The PDK used here is ASAP7 with modified .lib files: the timing, capacitance and power values were changed, while the .lef, .gds and wire RC files are unchanged. All results below are for the modified .lib, and differ from what the original PDK gives.

===== src/rtl/seq_ptn_loader_pkg.sv =====
// Shared definitions for the seq pattern loader and the seq player.
//   - default geometry of one pattern table
//   - entry / table width helpers
//   - the two-state loader FSM encoding (FILL=0, COMMIT=1)
package seq_ptn_loader_pkg;

  localparam int BW_SEQ_DEF     = 4;
  localparam int SEQ_CNT_DEF    = 7;
  localparam int BW_SEQ_CNT_DEF = 3;
  localparam int BW_TIMEOUT_DEF = 2;

  // One entry is {seq, timeout}, timeout in the low bits.
  function automatic int entry_w(input int bw_seq, input int bw_timeout);
    return bw_seq + bw_timeout;
  endfunction

  // Whole table: SEQ_CNT+1 entries, slot k at [entry_w*k +: entry_w].
  function automatic int table_w(input int bw_seq, input int bw_timeout, input int seq_cnt);
    return entry_w(bw_seq, bw_timeout) * (seq_cnt + 1);
  endfunction

  localparam int ENTRY_W_DEF = BW_SEQ_DEF + BW_TIMEOUT_DEF;

  typedef enum logic {
    ST_FILL   = 1'b0,
    ST_COMMIT = 1'b1
  } ld_state_e;

endpackage


===== src/rtl/seq_ptn_loader_if.sv =====
// Entry write port of the pattern loader (valid/ready).
//   WR_VALID  master->slave  entry valid
//   WR_READY  slave->master  loader can accept an entry
//   WR_DATA   master->slave  {seq, timeout}
//   WR_LAST   master->slave  final entry of a table, qualified by transfer
interface seq_ptn_loader_if
  import seq_ptn_loader_pkg::*;
#(
  parameter int EW = ENTRY_W_DEF
);
  logic          WR_VALID;
  logic          WR_READY;
  logic [EW-1:0] WR_DATA;
  logic          WR_LAST;

  modport master (output WR_VALID, output WR_DATA, output WR_LAST, input  WR_READY);
  modport slave  (input  WR_VALID, input  WR_DATA, input  WR_LAST, output WR_READY);
endinterface


===== src/rtl/seq_ptn_loader_cnt_down.sv =====
// cnt_down: loadable down counter used as the loader's slot index.
//   clk, rst_n  clock, async active-low reset (count returns to RST_VAL)
//   load, val   load val (has priority over dec)
//   dec         decrement by one
//   cnt         current count
module cnt_down #(
  parameter int            W       = 3,
  parameter logic [W-1:0]  RST_VAL = '0
) (
  input  logic         clk,
  input  logic         rst_n,
  input  logic         load,
  input  logic [W-1:0] val,
  input  logic         dec,
  output logic [W-1:0] cnt
);
  logic [W-1:0] cnt_q, cnt_d;

  always_comb begin
    cnt_d = cnt_q;
    if (load)     cnt_d = val;
    else if (dec) cnt_d = cnt_q - W'(1);
  end

  always_ff @(posedge clk or negedge rst_n) begin
    if (!rst_n) cnt_q <= RST_VAL;
    else        cnt_q <= cnt_d;
  end

  assign cnt = cnt_q;
endmodule


===== src/rtl/seq_ptn_loader.sv =====
// seq_ptn_loader: assembles pattern entries into a shadow table and commits
// whole tables to PTN, pulsing CLR so seq restarts on the new pattern.
//   CLK, RSTX   clock, async active-low reset
//   wr          entry write port (slave side)
//   ABORT       discard the partially loaded table (FILL only)
//   PTN         committed table, slot SEQ_CNT is played first
//   CLR         one-cycle restart pulse, PTN already new in that cycle
//   ERR         one-cycle pulse: WR_LAST position mismatch, table dropped
// The first entry of a table lands in slot SEQ_CNT, the last in slot 0.
module seq_ptn_loader
  import seq_ptn_loader_pkg::*;
#(
  parameter int BW_SEQ     = BW_SEQ_DEF,
  parameter int SEQ_CNT    = SEQ_CNT_DEF,
  parameter int BW_SEQ_CNT = BW_SEQ_CNT_DEF,
  parameter int BW_TIMEOUT = BW_TIMEOUT_DEF,
  parameter logic [(BW_SEQ+BW_TIMEOUT)*(SEQ_CNT+1)-1:0] PTN_INIT = '0
) (
  input  logic                                          CLK,
  input  logic                                          RSTX,
  seq_ptn_loader_if.slave                               wr,
  input  logic                                          ABORT,
  output logic [table_w(BW_SEQ, BW_TIMEOUT, SEQ_CNT)-1:0] PTN,
  output logic                                          CLR,
  output logic                                          ERR
);
  localparam int EW = entry_w(BW_SEQ, BW_TIMEOUT);
  localparam int TW = table_w(BW_SEQ, BW_TIMEOUT, SEQ_CNT);
  localparam logic [BW_SEQ_CNT-1:0] IDX_TOP = BW_SEQ_CNT'(SEQ_CNT);

  ld_state_e                  state_q, state_d;
  logic [SEQ_CNT:0][EW-1:0]   shadow_q, shadow_d;
  logic [TW-1:0]              ptn_q, ptn_d;
  logic                       clr_q, clr_d;
  logic                       err_q, err_d;

  logic [BW_SEQ_CNT-1:0]      idx;
  logic                       idx_load, idx_dec;
  logic                       xfer;

  // Ready depends only on state, so the handshake has no input->output path.
  assign wr.WR_READY = (state_q == ST_FILL);
  assign xfer        = wr.WR_VALID & wr.WR_READY;

  always_comb begin
    state_d  = state_q;
    shadow_d = shadow_q;
    ptn_d    = ptn_q;
    clr_d    = 1'b0;
    err_d    = 1'b0;
    idx_load = 1'b0;
    idx_dec  = 1'b0;
    case (state_q)
      ST_FILL: begin
        if (ABORT) begin
          // Rewinding idx is enough to drop the table: stale slots are
          // always overwritten before the next commit can happen.
          idx_load = 1'b1;
        end else if (xfer) begin
          shadow_d[idx] = wr.WR_DATA;
          if (wr.WR_LAST && idx == '0) begin
            state_d = ST_COMMIT;
          end else if (wr.WR_LAST || idx == '0) begin
            err_d    = 1'b1;
            idx_load = 1'b1;
          end else begin
            idx_dec = 1'b1;
          end
        end
      end
      ST_COMMIT: begin
        // ABORT is deliberately not looked at here: the commit always completes.
        ptn_d    = shadow_q;
        clr_d    = 1'b1;
        idx_load = 1'b1;
        state_d  = ST_FILL;
      end
      default: state_d = ST_FILL;
    endcase
  end

  always_ff @(posedge CLK or negedge RSTX) begin
    if (!RSTX) begin
      state_q  <= ST_FILL;
      shadow_q <= '0;
      ptn_q    <= PTN_INIT;
      clr_q    <= 1'b0;
      err_q    <= 1'b0;
    end else begin
      state_q  <= state_d;
      shadow_q <= shadow_d;
      ptn_q    <= ptn_d;
      clr_q    <= clr_d;
      err_q    <= err_d;
    end
  end

  cnt_down #(
    .W       (BW_SEQ_CNT),
    .RST_VAL (IDX_TOP)
  ) u_idx (
    .clk   (CLK),
    .rst_n (RSTX),
    .load  (idx_load),
    .val   (IDX_TOP),
    .dec   (idx_dec),
    .cnt   (idx)
  );

  assign PTN = ptn_q;
  assign CLR = clr_q;
  assign ERR = err_q;
endmodule

===== src/flat_wrapper.sv =====
// flat-port wrapper written by rule: the top's interface ports become plain ports
module seq_ptn_loader_flat import seq_ptn_loader_pkg::*;
#(
  parameter int BW_SEQ     = BW_SEQ_DEF,
  parameter int SEQ_CNT    = SEQ_CNT_DEF,
  parameter int BW_SEQ_CNT = BW_SEQ_CNT_DEF,
  parameter int BW_TIMEOUT = BW_TIMEOUT_DEF,
  parameter logic [(BW_SEQ+BW_TIMEOUT)*(SEQ_CNT+1)-1:0] PTN_INIT = '0
)
  (CLK, RSTX, ABORT, PTN, CLR, ERR, wr_WR_VALID, wr_WR_DATA, wr_WR_LAST, wr_WR_READY);
  seq_ptn_loader_if wr_i ();
  input  logic CLK;
  input  logic RSTX;
  input  logic ABORT;
  output logic [table_w(BW_SEQ, BW_TIMEOUT, SEQ_CNT)-1:0] PTN;
  output logic CLR;
  output logic ERR;
  input wire logic [$bits(wr_i.WR_VALID)-1:0] wr_WR_VALID;
  input wire logic [$bits(wr_i.WR_DATA)-1:0] wr_WR_DATA;
  input wire logic [$bits(wr_i.WR_LAST)-1:0] wr_WR_LAST;
  output wire logic [$bits(wr_i.WR_READY)-1:0] wr_WR_READY;
  assign wr_i.WR_VALID = wr_WR_VALID;
  assign wr_i.WR_DATA = wr_WR_DATA;
  assign wr_i.WR_LAST = wr_WR_LAST;
  assign wr_WR_READY = wr_i.WR_READY;
  seq_ptn_loader #(.BW_SEQ(BW_SEQ), .SEQ_CNT(SEQ_CNT), .BW_SEQ_CNT(BW_SEQ_CNT), .BW_TIMEOUT(BW_TIMEOUT), .PTN_INIT(PTN_INIT)) u_core (.CLK(CLK), .RSTX(RSTX), .wr(wr_i), .ABORT(ABORT), .PTN(PTN), .CLR(CLR), .ERR(ERR));
endmodule

===== config.mk =====
export PLATFORM = asap7
export DESIGN_NAME = seq_ptn_loader_flat
export DESIGN_NICKNAME = d
export VERILOG_FILES = /design/src/rtl/seq_ptn_loader_pkg.sv /design/src/rtl/seq_ptn_loader_if.sv /design/src/rtl/seq_ptn_loader_cnt_down.sv /design/src/rtl/seq_ptn_loader.sv /design/src/flat_wrapper.sv
export SDC_FILE = /design/constraint.sdc
export NUM_CORES = 1
export LEC_CHECK = 0
export BUFFER_PORTS_ARGS = -buffer_cell BUFx2_ASAP7_75t_R
export CORE_MARGIN = 1
export CORE_UTILIZATION = 45
export CORNER = TC
export CTS_BUF_LIST = BUFx8_ASAP7_75t_R
export CTS_CLUSTER_SIZE = 40
export DETAILED_ROUTE_END_ITERATION = 7
export PLACE_DENSITY_LB_ADDON = 0.12
export SYNTH_ARGS = -nofsm -noshare
export SYNTH_HDL_FRONTEND = slang
export SYNTH_HIERARCHICAL = 1
export SYNTH_MINIMUM_KEEP_SIZE = 0
export SYNTH_SLANG_ARGS = --single-unit
export TC_NLDM_LIB_FILES = /design/modified/asap7sc7p5t_AO_RVT_TT_nldm_211120.lib /design/modified/asap7sc7p5t_INVBUF_RVT_TT_nldm_220122.lib /design/modified/asap7sc7p5t_OA_RVT_TT_nldm_211120.lib /design/modified/asap7sc7p5t_SIMPLE_RVT_TT_nldm_211120.lib /design/modified/asap7sc7p5t_SEQ_RVT_TT_nldm_220123.lib

===== constraint.sdc =====
# times in ps, capacitances in fF
create_clock -name CLK -period 220 [get_ports CLK]
set_clock_uncertainty 5 [all_clocks]
set_input_delay 22 -clock CLK [delete_from_list [all_inputs] [get_ports CLK]]
set_output_delay 22 -clock CLK [all_outputs]
set_load 3 [all_outputs]

===== asap7_excerpts/config.mk =====
# Some lines of asap7/config.mk
# The design's config.mk overrides what is set with ?=.
export DONT_USE_CELLS          = *x1p*_ASAP7* *xp*_ASAP7*
export DONT_USE_CELLS          += SDF* ICG*
export MIN_ROUTING_LAYER       ?= M2
export MIN_CLK_ROUTING_LAYER   ?= M4
export MAX_ROUTING_LAYER       ?= M7

===== asap7_excerpts/tech.lef =====
# Some lines of asap7/lef/asap7_tech_1x_201209.lef
LAYER M2
  TYPE ROUTING ;
  DIRECTION HORIZONTAL ;
  WIDTH 0.018 ;
  PITCH 0.045 0.036 ;
END M2
LAYER M3
  TYPE ROUTING ;
  DIRECTION VERTICAL ;
  PITCH 0.036 ;
  WIDTH 0.018 ;
END M3
LAYER M4
  TYPE ROUTING ;
  DIRECTION HORIZONTAL ;
  PITCH 0.048 ;
  WIDTH 0.024 ;
END M4
LAYER M5
  TYPE ROUTING ;
  DIRECTION VERTICAL ;
  PITCH 0.048 ;
  WIDTH 0.024 ;
END M5
LAYER M6
  TYPE ROUTING ;
  DIRECTION HORIZONTAL ;
  PITCH 0.064 ;
  WIDTH 0.032 ;
END M6
LAYER M7
  TYPE ROUTING ;
  DIRECTION VERTICAL ;
  PITCH 0.064 ;
  WIDTH 0.032 ;
  TYPE ROUTING ;
  DIRECTION VERTICAL ;
END M7
# Some lines of asap7/lef/asap7sc7p5t_28_R_1x_220121a.lef
SITE asap7sc7p5t
  CLASS CORE ;
  SIZE 0.054 BY 0.270 ;
END asap7sc7p5t

===== asap7_excerpts/setRC.tcl =====
# Some lines of asap7/setRC.tcl
# kohm/um and fF/um, for estimates until the routed wires are extracted.
set_layer_rc -layer M2 -resistance 4.62311E-02 -capacitance 1.84542E-01
set_layer_rc -layer M3 -resistance 3.63251E-02 -capacitance 1.53955E-01
set_layer_rc -layer M4 -resistance 2.03083E-02 -capacitance 1.89434E-01
set_layer_rc -layer M5 -resistance 1.93005E-02 -capacitance 1.71593E-01
set_layer_rc -layer M6 -resistance 1.18619E-02 -capacitance 1.76146E-01
set_layer_rc -layer M7 -resistance 1.25311E-02 -capacitance 1.47030E-01
set_wire_rc -signal -resistance 3.23151E-02 -capacitance 1.73323E-01
set_wire_rc -clock -resistance 5.13971E-02 -capacitance 1.44549E-01

===== asap7_excerpts/modified/cells.lib =====
/* Modified .lib (not the original ASAP7 values) */
/* Excerpt of the modified library that the flow read. Cells: for some kinds of gate, the type with
   the most total area after synthesis of the first run. Some cells of the worst setup path after
   synthesis of the first run are included. Some of that path's arcs have their delay table, with
   only the index points near the path's slews and loads. Of an arc's conditions, only those that
   set its delay on the path are kept. The other tables are samples, cut to their first index
   points. Units and nominal conditions, the same in each file, are given once. Everything else is
   left out. */
/* /design/modified/asap7sc7p5t_AO_RVT_TT_nldm_211120.lib (modified) */
library (asap7sc7p5t_AO_RVT_TT_nldm_211120) {
  delay_model : table_lookup;
  capacitive_load_unit (1,ff);
  leakage_power_unit : "1pW";
  time_unit : "1ps";
  voltage_unit : "1V";
  nom_voltage : 0.7;
  lu_table_template (delay_template_7x7_x1) {
    variable_1 : input_net_transition;
    variable_2 : total_output_net_capacitance;
  }
  cell (AO21x1_ASAP7_75t_R) {
    area : 0.08748;
    leakage_power () {
      value : 206.266;
    }
    pin (Y) {
      direction : output;
      function : "(A1 * A2) + (B)";
      timing () {
        related_pin : "A1";
        timing_sense : positive_unate;
        timing_type : combinational;
        cell_rise (delay_template_7x7_x1) {
          index_1 ("5, 10, 20");
          index_2 ("0.72, 1.44");
          values ( \
            "14.3042, 17.1118", \
            "15.2547, 18.0609", \
            "17.0006, 19.8098" \
          );
        }
      }
    }
    pin (A1) {
      direction : input;
      capacitance : 0.45038;
      rise_capacitance : 0.45038;
      fall_capacitance : 0.443458;
    }
    pin (A2) {
      direction : input;
      capacitance : 0.461716;
      rise_capacitance : 0.461716;
      fall_capacitance : 0.461384;
    }
    pin (B) {
      direction : input;
      capacitance : 0.462297;
      rise_capacitance : 0.457253;
      fall_capacitance : 0.462297;
    }
  }
}
/* /design/modified/asap7sc7p5t_INVBUF_RVT_TT_nldm_220122.lib (modified) */
library (asap7sc7p5t_INVBUF_RVT_TT_nldm_211120) {
  lu_table_template (delay_template_7x7_x1) {
    variable_1 : input_net_transition;
    variable_2 : total_output_net_capacitance;
  }
  cell (BUFx2_ASAP7_75t_R) {
    area : 0.0729;
    leakage_power () {
      value : 230.56;
    }
    pin (Y) {
      direction : output;
      function : "A";
      timing () {
        related_pin : "A";
        timing_sense : positive_unate;
        timing_type : combinational;
        cell_rise (delay_template_7x7_x1) {
          index_1 ("5, 10");
          index_2 ("1.44, 2.88, 5.76");
          values ( \
            "10.6262, 12.7067, 16.4557", \
            "11.7417, 13.7784, 17.5962" \
          );
        }
      }
    }
    pin (A) {
      direction : input;
      capacitance : 0.416738;
      rise_capacitance : 0.416738;
      fall_capacitance : 0.416699;
    }
  }
  cell (INVx1_ASAP7_75t_R) {
    area : 0.04374;
    leakage_power () {
      value : 63.4369;
    }
    pin (Y) {
      direction : output;
      function : "!A";
      timing () {
        related_pin : "A";
        timing_sense : negative_unate;
        timing_type : combinational;
        cell_rise (delay_template_7x7_x1) {
          index_1 ("20, 40");
          index_2 ("1.44, 2.88, 5.76");
          values ( \
            "17.1008, 23.7044, 36.3524", \
            "23.1824, 31.6244, 44.7573" \
          );
        }
      }
    }
    pin (A) {
      direction : input;
      capacitance : 0.51454;
      rise_capacitance : 0.51454;
      fall_capacitance : 0.514307;
    }
  }
}
/* /design/modified/asap7sc7p5t_OA_RVT_TT_nldm_211120.lib (modified) */
library (asap7sc7p5t_OA_RVT_TT_nldm_211120) {
  lu_table_template (delay_template_7x7_x1) {
    variable_1 : input_net_transition;
    variable_2 : total_output_net_capacitance;
  }
  power_lut_template (power_template_7x7_x1) {
    variable_1 : input_transition_time;
    variable_2 : total_output_net_capacitance;
  }
  cell (OA21x2_ASAP7_75t_R) {
    area : 0.10206;
    leakage_power () {
      value : 213.386;
    }
    pin (Y) {
      direction : output;
      function : "(A1 * B) + (A2 * B)";
      internal_power () {
        related_pin : "B";
        when : "(!A1 * A2)";
        rise_power (power_template_7x7_x1) {
          index_1 ("5, 10");
          index_2 ("1.44, 2.88, 5.76");
          values ( \
            "0.286625, 0.300476, 0.314529", \
            "0.280515, 0.293948, 0.30836" \
          );
        }
      }
    }
    pin (A1) {
      direction : input;
      capacitance : 0.471481;
      rise_capacitance : 0.465073;
      fall_capacitance : 0.471481;
    }
    pin (A2) {
      direction : input;
      capacitance : 0.497157;
      rise_capacitance : 0.496335;
      fall_capacitance : 0.497157;
    }
    pin (B) {
      direction : input;
      capacitance : 0.486756;
      rise_capacitance : 0.486756;
      fall_capacitance : 0.480344;
    }
  }
  cell (OAI21x1_ASAP7_75t_R) {
    area : 0.11664;
    pin (Y) {
      direction : output;
      function : "(!A1 * !A2) + (!B)";
      timing () {
        related_pin : "A2";
        timing_sense : negative_unate;
        timing_type : combinational;
        cell_rise (delay_template_7x7_x1) {
          index_1 ("5, 10");
          index_2 ("0.72, 1.44, 2.88");
          values ( \
            "10.5388, 13.4317, 19.1725", \
            "11.9247, 14.8256, 20.5869" \
          );
        }
      }
    }
    pin (A1) {
      direction : input;
      capacitance : 0.94554;
      rise_capacitance : 0.94554;
      fall_capacitance : 0.932493;
    }
    pin (A2) {
      direction : input;
      capacitance : 0.809622;
      rise_capacitance : 0.809622;
      fall_capacitance : 0.809559;
    }
    pin (B) {
      direction : input;
      capacitance : 1.06309;
      rise_capacitance : 1.06127;
      fall_capacitance : 1.06309;
    }
  }
}
/* /design/modified/asap7sc7p5t_SIMPLE_RVT_TT_nldm_211120.lib (modified) */
library (asap7sc7p5t_SIMPLE_RVT_TT_nldm_211120) {
  lu_table_template (delay_template_7x7_x1) {
    variable_1 : input_net_transition;
    variable_2 : total_output_net_capacitance;
  }
  power_lut_template (power_template_7x7_x1) {
    variable_1 : input_transition_time;
    variable_2 : total_output_net_capacitance;
  }
  cell (AND3x1_ASAP7_75t_R) {
    area : 0.08748;
    leakage_power () {
      value : 94.7144;
    }
    pin (Y) {
      direction : output;
      function : "(A * B * C)";
    }
    pin (A) {
      direction : input;
      capacitance : 0.401033;
      rise_capacitance : 0.400589;
      fall_capacitance : 0.401033;
    }
    pin (B) {
      direction : input;
      capacitance : 0.37605;
      rise_capacitance : 0.37605;
      fall_capacitance : 0.367949;
    }
    pin (C) {
      direction : input;
      capacitance : 0.375557;
      rise_capacitance : 0.375557;
      fall_capacitance : 0.366708;
    }
  }
  cell (AND5x1_ASAP7_75t_R) {
    area : 0.11664;
    pin (Y) {
      direction : output;
      function : "(A * B * C * D * E)";
      timing () {
        related_pin : "E";
        timing_sense : positive_unate;
        timing_type : combinational;
        cell_rise (delay_template_7x7_x1) {
          index_1 ("10, 20");
          index_2 ("5.76, 11.52");
          values ( \
            "55.4552, 76.6436", \
            "56.8876, 78.069" \
          );
        }
      }
    }
    pin (A) {
      direction : input;
      capacitance : 0.350509;
      rise_capacitance : 0.349209;
      fall_capacitance : 0.350509;
    }
    pin (B) {
      direction : input;
      capacitance : 0.31801;
      rise_capacitance : 0.31801;
      fall_capacitance : 0.310746;
    }
    pin (C) {
      direction : input;
      capacitance : 0.317379;
      rise_capacitance : 0.317379;
      fall_capacitance : 0.309322;
    }
    pin (D) {
      direction : input;
      capacitance : 0.318358;
      rise_capacitance : 0.318358;
      fall_capacitance : 0.309582;
    }
    pin (E) {
      direction : input;
      capacitance : 0.343416;
      rise_capacitance : 0.343416;
      fall_capacitance : 0.333958;
    }
  }
  cell (NAND2x1_ASAP7_75t_R) {
    area : 0.08748;
    leakage_power () {
      value : 118.606;
    }
    pin (Y) {
      direction : output;
      function : "(!A) + (!B)";
      timing () {
        related_pin : "A";
        timing_sense : negative_unate;
        timing_type : combinational;
        cell_rise (delay_template_7x7_x1) {
          index_1 ("5, 10, 20");
          index_2 ("0.72, 1.44");
          values ( \
            "6.4338, 8.27161", \
            "7.49735, 9.39548", \
            "9.76543, 11.6278" \
          );
        }
      }
      internal_power () {
        related_pin : "B";
        rise_power (power_template_7x7_x1) {
          index_1 ("5, 10");
          index_2 ("0.72, 1.44");
          values ( \
            "0.273392, 0.284267", \
            "0.262636, 0.271157" \
          );
        }
      }
    }
    pin (A) {
      direction : input;
      capacitance : 1.01989;
      rise_capacitance : 1.01989;
      fall_capacitance : 0.98259;
    }
    pin (B) {
      direction : input;
      capacitance : 1.02004;
      rise_capacitance : 1.01851;
      fall_capacitance : 1.02004;
    }
  }
  cell (NOR2x1_ASAP7_75t_R) {
    area : 0.08748;
    leakage_power () {
      value : 122.274;
    }
    pin (Y) {
      direction : output;
      function : "(!A * !B)";
      timing () {
        related_pin : "A";
        timing_sense : negative_unate;
        timing_type : combinational;
        cell_rise (delay_template_7x7_x1) {
          index_1 ("5, 10");
          index_2 ("0.72, 1.44, 2.88");
          values ( \
            "6.55228, 8.53302, 12.4351", \
            "7.6138, 9.61018, 13.5326" \
          );
        }
      }
    }
    pin (A) {
      direction : input;
      capacitance : 0.710966;
      rise_capacitance : 0.684258;
      fall_capacitance : 0.710966;
    }
    pin (B) {
      direction : input;
      capacitance : 0.722198;
      rise_capacitance : 0.722198;
      fall_capacitance : 0.720444;
    }
  }
  cell (OR3x1_ASAP7_75t_R) {
    area : 0.08748;
    leakage_power () {
      value : 167.937;
    }
    pin (Y) {
      direction : output;
      function : "(A) + (B) + (C)";
      timing () {
        related_pin : "A";
        timing_sense : positive_unate;
        timing_type : combinational;
        cell_rise (delay_template_7x7_x1) {
          index_1 ("40, 80");
          index_2 ("0.72, 1.44");
          values ( \
            "19.4726, 22.2964", \
            "23.8826, 26.7493" \
          );
        }
      }
    }
    pin (A) {
      direction : input;
      capacitance : 0.467292;
      rise_capacitance : 0.467292;
      fall_capacitance : 0.465635;
    }
    pin (B) {
      direction : input;
      capacitance : 0.436919;
      rise_capacitance : 0.427977;
      fall_capacitance : 0.436919;
    }
    pin (C) {
      direction : input;
      capacitance : 0.437145;
      rise_capacitance : 0.427369;
      fall_capacitance : 0.437145;
    }
  }
  cell (TIEHIx1_ASAP7_75t_R) {
    area : 0.04374;
    leakage_power () {
      value : 1.68352;
    }
    pin (H) {
      direction : output;
      function : "1";
    }
  }
  cell (XNOR2x1_ASAP7_75t_R) {
    area : 0.17496;
    leakage_power () {
      value : 348.522;
    }
    pin (Y) {
      direction : output;
      function : "(A * B) + (!A * !B)";
      timing () {
        related_pin : "B";
        timing_sense : negative_unate;
        timing_type : combinational;
        when : "!A";
        cell_fall (delay_template_7x7_x1) {
          index_1 ("5, 10, 20");
          index_2 ("0.72, 1.44");
          values ( \
            "5.77012, 7.28881", \
            "6.56939, 8.09536", \
            "7.83667, 9.55422" \
          );
        }
      }
    }
    pin (A) {
      direction : input;
      capacitance : 1.15487;
      rise_capacitance : 1.12963;
      fall_capacitance : 1.15487;
    }
    pin (B) {
      direction : input;
      capacitance : 1.15243;
      rise_capacitance : 1.14413;
      fall_capacitance : 1.15243;
    }
  }
}
/* /design/modified/asap7sc7p5t_SEQ_RVT_TT_nldm_220123.lib (modified) */
library (asap7sc7p5t_SEQ_RVT_TT_nldm_220123) {
  lu_table_template (delay_template_7x7) {
    variable_1 : input_net_transition;
    variable_2 : total_output_net_capacitance;
  }
  power_lut_template (passive_power_template_7x1) {
    variable_1 : input_transition_time;
  }
  cell (DFFASRHQNx1_ASAP7_75t_R) {
    area : 0.37908;
    leakage_power () {
      value : 271.242;
    }
    pin (QN) {
      direction : output;
      function : "IQN";
      timing () {
        related_pin : "CLK";
        timing_sense : non_unate;
        timing_type : rising_edge;
        cell_fall (delay_template_7x7) {
          index_1 ("5, 10");
          index_2 ("1.44, 2.88");
          values ( \
            "38.3678, 44.3626", \
            "39.5062, 45.504" \
          );
        }
      }
    }
    pin (CLK) {
      direction : input;
      capacitance : 0.449012;
      rise_capacitance : 0.449012;
      fall_capacitance : 0.447263;
      internal_power () {
        when : "(!D * !RESETN * !SETN * !QN)";
        rise_power (passive_power_template_7x1) {
          index_1 ("5, 10");
          values ( \
            "0.312406, 0.309006" \
          );
        }
      }
    }
    pin (D) {
      direction : input;
      capacitance : 0.544829;
      rise_capacitance : 0.544829;
      fall_capacitance : 0.541992;
    }
    pin (RESETN) {
      direction : input;
      capacitance : 0.717596;
      rise_capacitance : 0.717596;
      fall_capacitance : 0.715204;
    }
    pin (SETN) {
      direction : input;
      capacitance : 1.04707;
      rise_capacitance : 1.04492;
      fall_capacitance : 1.04707;
    }
    ff (IQN,IQNN) {
      clear : "!SETN";
      clocked_on : "CLK";
      next_state : "!D";
      preset : "!RESETN";
    }
  }
}

# results with the modified .lib
==> The excerpt's cells in the synthesized netlist of the first run <==
{ "synth_cells_by_type": {"columns": ["cell_type", "count", "area_um2"], "rows": [
  ["DFFASRHQNx1", 102, 38.666],
  ["OA21x2", 85, 8.675],
  ["NAND2x1", 77, 6.736],
  ["INVx1", 80, 3.499],
  ["OR3x1", 16, 1.400],
  ["AND3x1", 15, 1.312],
  ["AO21x1", 14, 1.225],
  ["BUFx2", 14, 1.021],
  ["XNOR2x1", 2, 0.350],
  ["NOR2x1", 3, 0.262],
  ["OAI21x1", 2, 0.233],
  ["AND5x1", 1, 0.117],
  ["TIEHIx1", 2, 0.087],
  ["types not in the excerpt (13)", 20, 2.274],
  ["all cells", 433, 65.858]
]} }

==> Slew, load and delay along the worst setup path after synthesis of the first run <==
No wires, ideal clock.
{ "synth_path_start": {"path_type": "register to register", "launch_clock_arrival_ps": 0.0} }
{ "synth_path_arcs": {"columns": ["cell_type", "pins", "edges", "in_slew_ps", "fanout", "load_cap_fF", "arc_delay_ps"], "rows": [
  ["DFFASRHQNx1", "CLK -> QN", "rise -> fall", 0.0, 4, 1.93, 39.3],
  ["INVx1", "A -> Y", "fall -> rise", 20.7, 5, 4.81, 32.4],
  ["OR3x1", "A -> Y", "rise -> rise", 50.6, 2, 1.06, 22.0],
  ["AND5x1", "E -> Y", "rise -> rise", 12.1, 3, 1.47, 40.0],
  ["AND3x1", "C -> Y", "rise -> rise", 20.8, 1, 1.14, 25.5],
  ["XNOR2x1", "B -> Y", "rise -> fall", 14.8, 1, 0.81, 7.4],
  ["OAI21x1", "A2 -> Y", "fall -> rise", 8.7, 1, 0.54, 10.9]
]} }
{ "synth_capture": {"t_arrival_ps": 177.4, "t_required_ps": 199.8, "path_slack_ps": 22.3} }

# results with the modified .lib
==> flow_metrics.env, run 1 <==
export IMPL_drive_gt1_share_pct=29.8
export IMPL_required_ps=235
export IMPL_clock_sinks=102
export IMPL_cp_end_kind="flip-flop"
export IMPL_drt_first_pass_iters=2
export IMPL_htreeDepth=3
export IMPL_final_cells=693
export IMPL_place_inst=676
export IMPL_clock_latency_ps=33
export IMPL_postSynthCellCount=433
export IMPL_io_pins=62
export IMPL_p_leak_nw=59.6
export IMPL_synth_seq_area_share_pct=58.7
export IMPL_crit_type="reg2reg"
export IMPL_seq_area_um2=38.7
export IMPL_preCtsSetupSlack_ps=27.6
export IMPL_grt_pass1_vias=3816
export IMPL_diodes=0
export IMPL_crit_arrival_ps=209
export IMPL_drc_errors=0
export IMPL_maxSlewViolCount=0
export IMPL_ant_nets=0
export IMPL_status="completed"
export IMPL_multiInputGateArea_um2=21.7
export IMPL_cp_max_fo=14
export IMPL_finalWorstSetupSlack_ps=25.8
export IMPL_post_drt_via_cell_ratio=5.95
export IMPL_die_w_um=14.1
export IMPL_syn_area_per_cell_um2=0.152
export IMPL_die_height_um=14.1
export IMPL_routedWlPerCell_um=1.63
export IMPL_grt_max_degree=44
export IMPL_syn_to_final_growth_pct=19.6
export IMPL_rsz0062_at_grt="false"
export IMPL_design_die_area_um2=199
export IMPL_start_kind="flip-flop"
export IMPL_tns_ps=0
export IMPL_portBuffers=61
export IMPL_cts_buffers_inserted=9
export IMPL_drtIter0Drc=125
export IMPL_final_util_pct=55.1
export IMPL_overflow=0
export IMPL_cts_buffer_depth=2
export IMPL_n_fill_cell=808
export IMPL_hp_class="in2async"
export IMPL_clock_fmax_ghz=5.15
export IMPL_synth_warning_count=34
export IMPL_maxCapViolations=0
export IMPL_root_buffer="BUFx8"
export IMPL_ys_types=26
export IMPL_cts_tree="done"
export IMPL_vias=4123
export IMPL_routabilityCongestion=0.525
export IMPL_slew_limit_headroom_pct=71.8
export IMPL_tightest_slew_ps=90.1
export IMPL_clk_pin_slew_worst_paths_ps=11
export IMPL_grtUsageTotal_pct=7.33
export IMPL_rows=44
export IMPL_netlist_area_um2=65.9
export IMPL_hpwl_um=773
export IMPL_vdd_drop_max_mv=7.01
export IMPL_setup_viol=0
export IMPL_initial_core_util_pct=46.0
export IMPL_wl_mm=1.13
export IMPL_fin_crit_sh_pct=88.3
export IMPL_nets=611
export IMPL_synth_seq_cells=102
export IMPL_core_area_um2=143
export IMPL_grt_pass1_wl_mm=1.82
export IMPL_power_w=0.00274
export IMPL_hold_viol_final=0
export IMPL_p_per_area_nw_per_um2=34800
export IMPL_min_period_ps=194
cells by family (layout without fill, tap and decap cells):
kind of cell,count (synthesis),in the layout,synth area share (%)
simple gates,121,121,16.5
buf+inv,103,172,8.28
xor+xnor,4,4,1.02
other cells,2,105,0.133
flops,102,102,58.7
compound gates,101,101,15.4
layer usage:
metal  vias up  routed length [um]  track usage (%)
M1        1572                   -                -
M2        2330                 459             16.5
M3         174                 545             14.0
M4          47                  80             2.67
M5           0                  46             3.00
M6           0                   0                0
M7           -                   0                0
state kept, by name, summed over array words and instances (netlist names):
signal	flops
u_core/CLR	1
u_core/ERR	1
u_core/PTN	48
u_core/shadow_q	48
u_core/state_q	1
u_core/u_idx/cnt	3
worst paths after layout:
kind                                startpoint                   to  slack [ps]  cells past startpoint
max                        u_core/u_idx/cnt[0]   u_core/shadow_q[2]          26                      5
min                                       RSTX       u_core/PTN[20]           5                      2
max reg2reg                u_core/u_idx/cnt[0]   u_core/shadow_q[2]          26                      5
min reg2reg                     u_core/PTN[14]       u_core/PTN[14]          43                      2
max in group asynchronous                 RSTX  u_core/u_idx/cnt[2]         141                      3
min in group CLK                    wr_WR_LAST       u_core/state_q           5                      2
cells in the mapped netlist, drive strengths merged:
| cell | count | share of area, % |
|---|---|---|
| TIEHI | 2 | 0.13 |
| DFFASRHQN | 102 | 59 |
| XNOR2 | 3 | 0.77 |
| AND2 | 2 | 0.27 |
| AND5 | 1 | 0.18 |
| NOR2 | 3 | 0.40 |
| OR4 | 2 | 0.31 |
| AND4 | 1 | 0.15 |
| XOR2 | 1 | 0.24 |
| AND3 | 15 | 2.0 |
| OAI21 | 2 | 0.35 |
| OR5 | 2 | 0.35 |
| AO21 | 14 | 1.9 |
| OR3 | 16 | 2.1 |
| OA21 | 85 | 13 |
| NAND2 | 78 | 10 |
| NAND3 | 1 | 0.24 |
| BUF | 20 | 2.7 |
| INV | 83 | 5.6 |
worst max-delay path, stage by stage, from the launching register on:
cell,delay [ps]
DFFASRHQNx1,42
INVx1,13
BUFx3,15
OR3x1,50
NOR2x1,26
OA21x2,28
cells in the final DEF (no fill, tap or decap), drive strengths merged:
cell / instances
AND5: 1
AND4: 1
NAND3: 1
XOR2: 1
XNOR2: 3
OA21: 85
OR5: 2
NOR2: 3
INV: 90
OAI21: 2
OR3: 16
AND2: 2
BUF: 82
NAND2: 78
AND3: 15
AO21: 14
TIEHI: 105
OR4: 2
DFFASRHQN: 102
final cells by class:
cell class	instances	area share (%)
sequential	102	49.1
multi-input combinational	226	27.5
timing repair buffer	73	7.03
tie	105	5.83
inverter	83	4.70
tap	88	3.26
clock buffer	9	2.00
clock inverter	7	0.592
where the power goes:
part           internal, W  switching [W]  leakage [nW]
combinational     0.000689       0.000399          37.9
clock             0.000271       0.000173          4.20
sequential         0.00108       0.000129          17.6
per-stage QoR:
step	instance area (um^2)	hold WS, ps
2_1_floorplan	70.4	-0.601
3_3_place_gp	76.6	30.8
3_5_place_dp	76.6	31.1
4_1_cts	78.8	3.64
5_1_grt	78.8	2.85
6_report	78.8	4.72
timing repair:
action | in CTS | in global routing
setup buffers | 0 | 0
resized for setup | 0 | 0
hold endpoints to repair | 12 | 0
hold buffers | 1 | 0
Note: power is estimated with default switching activity, not from simulation.
==> run 2, diff against run 1 <==
Settings changed: PLACE_DENSITY from default to 0.68, PLACE_DENSITY_LB_ADDON 0.12 to default.
Clock period 220 ps to 170 ps, I/O delays scaled along.
# results with the modified .lib
==> run 2 against run 1 <==
Net effect: the run now ends with setup timing unresolved; combinational power rose by 33%; critical path depth rose by 1; sequential share of layout area fell by 1.6 points; wire length rose by 0.80%; sequential cell count did not move; maximum frequency rose by 12%; non-clock buffer count rose by 20; sequential power rose by 30%; hold slack got worse by 2.3 ps; register-to-register slack got worse by 30 ps; via count rose by 2.0%; final cell count rose by 2.9%; critical path type unchanged; largest power group unchanged.
==> flow_metrics.env, run 2 (synthesis gave the netlist of run 1 again) <==
export IMPL_routabilityCongestion=0.569
export IMPL_cp_top_family="simple AND/OR/NAND/NOR gates"
export IMPL_clock_sinks=102
export IMPL_crit_chain="INVx2 -> INVx2 -> OR5x1 -> BUFx6f -> NAND2x1 -> OA21x2"
export IMPL_cts_buffer_depth=2
export IMPL_cts_buffers_inserted=9
export IMPL_clock_fmax_ghz=5.75
export IMPL_drive_gt1_share_pct=33.4
export IMPL_overflow=0
export IMPL_maxSlewViolCount=0
export IMPL_fin_crit_sh_pct=102
export IMPL_grtUsageTotal_pct=7.41
export IMPL_m3_length_um=569
export IMPL_htreeDepth=3
export IMPL_slew_limit_headroom_pct=75.5
export IMPL_drtIter0Drc=59
export IMPL_wl_m4_um=76
export IMPL_violations="setup timing"
export IMPL_syn_to_final_growth_pct=23.6
export IMPL_power_w=0.00359
export IMPL_maxCapViolations=0
export IMPL_initial_core_util_pct=46.0
export IMPL_setup_viol=19
export IMPL_clk_pin_slew_worst_paths_ps=12
export IMPL_p_per_area_nw_per_um2=44100
export IMPL_die_w_um=14.1
export IMPL_cts_tree="done"
export IMPL_post_drt_via_cell_ratio=5.90
export IMPL_m2Wirelength_um=442
export IMPL_grt_max_degree=44
export IMPL_portBuffers=61
export IMPL_max_stage_delay_ps=41
export IMPL_io_pins=62
export IMPL_grt_pass1_vias=3960
export IMPL_critPathBufInv=3
export IMPL_nets=631
export IMPL_core_area_um2=143
export IMPL_status="finished, violations left"
export IMPL_crit_arrival_ps=188
export IMPL_hp_start="wr_WR_VALID"
export IMPL_required_ps=185
export IMPL_layout_common_cells="105 x TIEHIx1, 102 x DFFASRHQNx1, 85 x OA21x2, 78 x INVx1, 77 x NAND2x1"
export IMPL_slowest_stage="DFFASRHQNx1"
export IMPL_cp_max_fo=12
export IMPL_rsz0062_at_grt="true"
export IMPL_startpoint="u_core/u_idx/cnt[1]"
export IMPL_diodes=0
export IMPL_tightest_slew_ps=78.5
export IMPL_hp_class="in2reg"
export IMPL_ant_nets=0
export IMPL_hold_viol_final=0
export IMPL_fin_area_um2=81.4
export IMPL_drt_first_pass_iters=4
export IMPL_p_leak_nw=67.0
export IMPL_reg2reg_from="u_core/u_idx/cnt[1]"
export IMPL_crit_type="reg2reg"
export IMPL_root_buffer="BUFx8"
export IMPL_grt_pass1_wl_mm=1.87
export IMPL_vias=4204
export IMPL_finalWorstSetupSlack_ps=-3.88
export IMPL_n_fill_cell=800
export IMPL_design_die_area_um2=199
export IMPL_wl_mm=1.14
export IMPL_min_period_ps=174
export IMPL_rows=44
export IMPL_final_cells=713
export IMPL_crit_top_cell="INVx2"
export IMPL_die_height_um=14.1
export IMPL_start_kind="flip-flop"
export IMPL_clock_latency_ps=32
export IMPL_cp_end_kind="flip-flop"
export IMPL_drc_errors=0
export IMPL_vdd_drop_max_mv=9.36
export IMPL_place_inst=686
export IMPL_hpwl_um=804
export IMPL_routedWlPerCell_um=1.60
export IMPL_layout_commonest_cell="TIEHIx1"
export IMPL_place_area_um2=78.1
-- run 2: path summary, 6_finish.rpt --
path | slack, ps | cells after the start | end
max | -4 | 6 | u_core/shadow_q[20]
min | 2 | 2 | u_core/ERR
max reg2reg | -4 | 6 | u_core/shadow_q[20]
min reg2reg | 43 | 2 | u_core/PTN[13]
max in group asynchronous | 122 | 4 | u_core/u_idx/cnt[1]
min in group asynchronous | 9 | 4 | u_core/shadow_q[23]
-- run 2: metrics by stage --
step	setup slack [ps]	setup TNS [ps]	hold WS [ps]	utilization, %
2_1_floorplan	-10.1	-93.1	-5.60	-
4_1_cts	-1.69	-7.33	1.30	56.5
6_report	-3.88	-30.5	2.43	56.9
3_3_place_gp	0.548	0	12.4	54.6
3_5_place_dp	-3.23	-4.70	12.6	54.6
5_1_grt	-9.30	-174	1.22	56.9
-- run 2: power breakdown --
| group | internal (W) | switching (W) |
|---|---|---|
| sequential | 0.00140 | 0.000171 |
| combinational | 0.000926 | 0.000523 |
| clock | 0.000349 | 0.000221 |
-- run 2: repair_timing --
item                                    in CTS  in global routing
resized for setup                            2                  7
cloned                                       0                  1
endpoints found under the hold margin        7                  0
pin swaps                                    0                  7
hold buffers                                 4                  0
setup buffers                                3                  3
endpoints found under the setup margin      30                 41
-- run 2: final cells by class --
| type | count | area, um^2 | share of cell area [%] |
|---|---|---|---|
| sequential | 102 | 38.7 | 47.5 |
| multi-input combinational | 226 | 22.1 | 27.1 |
| timing repair buffer | 93 | 7.70 | 9.46 |
| tie | 105 | 4.59 | 5.64 |
| inverter | 83 | 3.75 | 4.60 |
| tap | 88 | 2.57 | 3.15 |
| clock buffer | 9 | 1.57 | 1.93 |
| clock inverter | 7 | 0.467 | 0.573 |
-- run 2: routing by layer --
metal | track usage, % | share of wire (%)
M2 | 16.6 | 39
M3 | 14.4 | 50
M4 | 2.00 | 6.7
M5 | 3.55 | 4.5
M6 | 0 | 0
M7 | 0 | 0
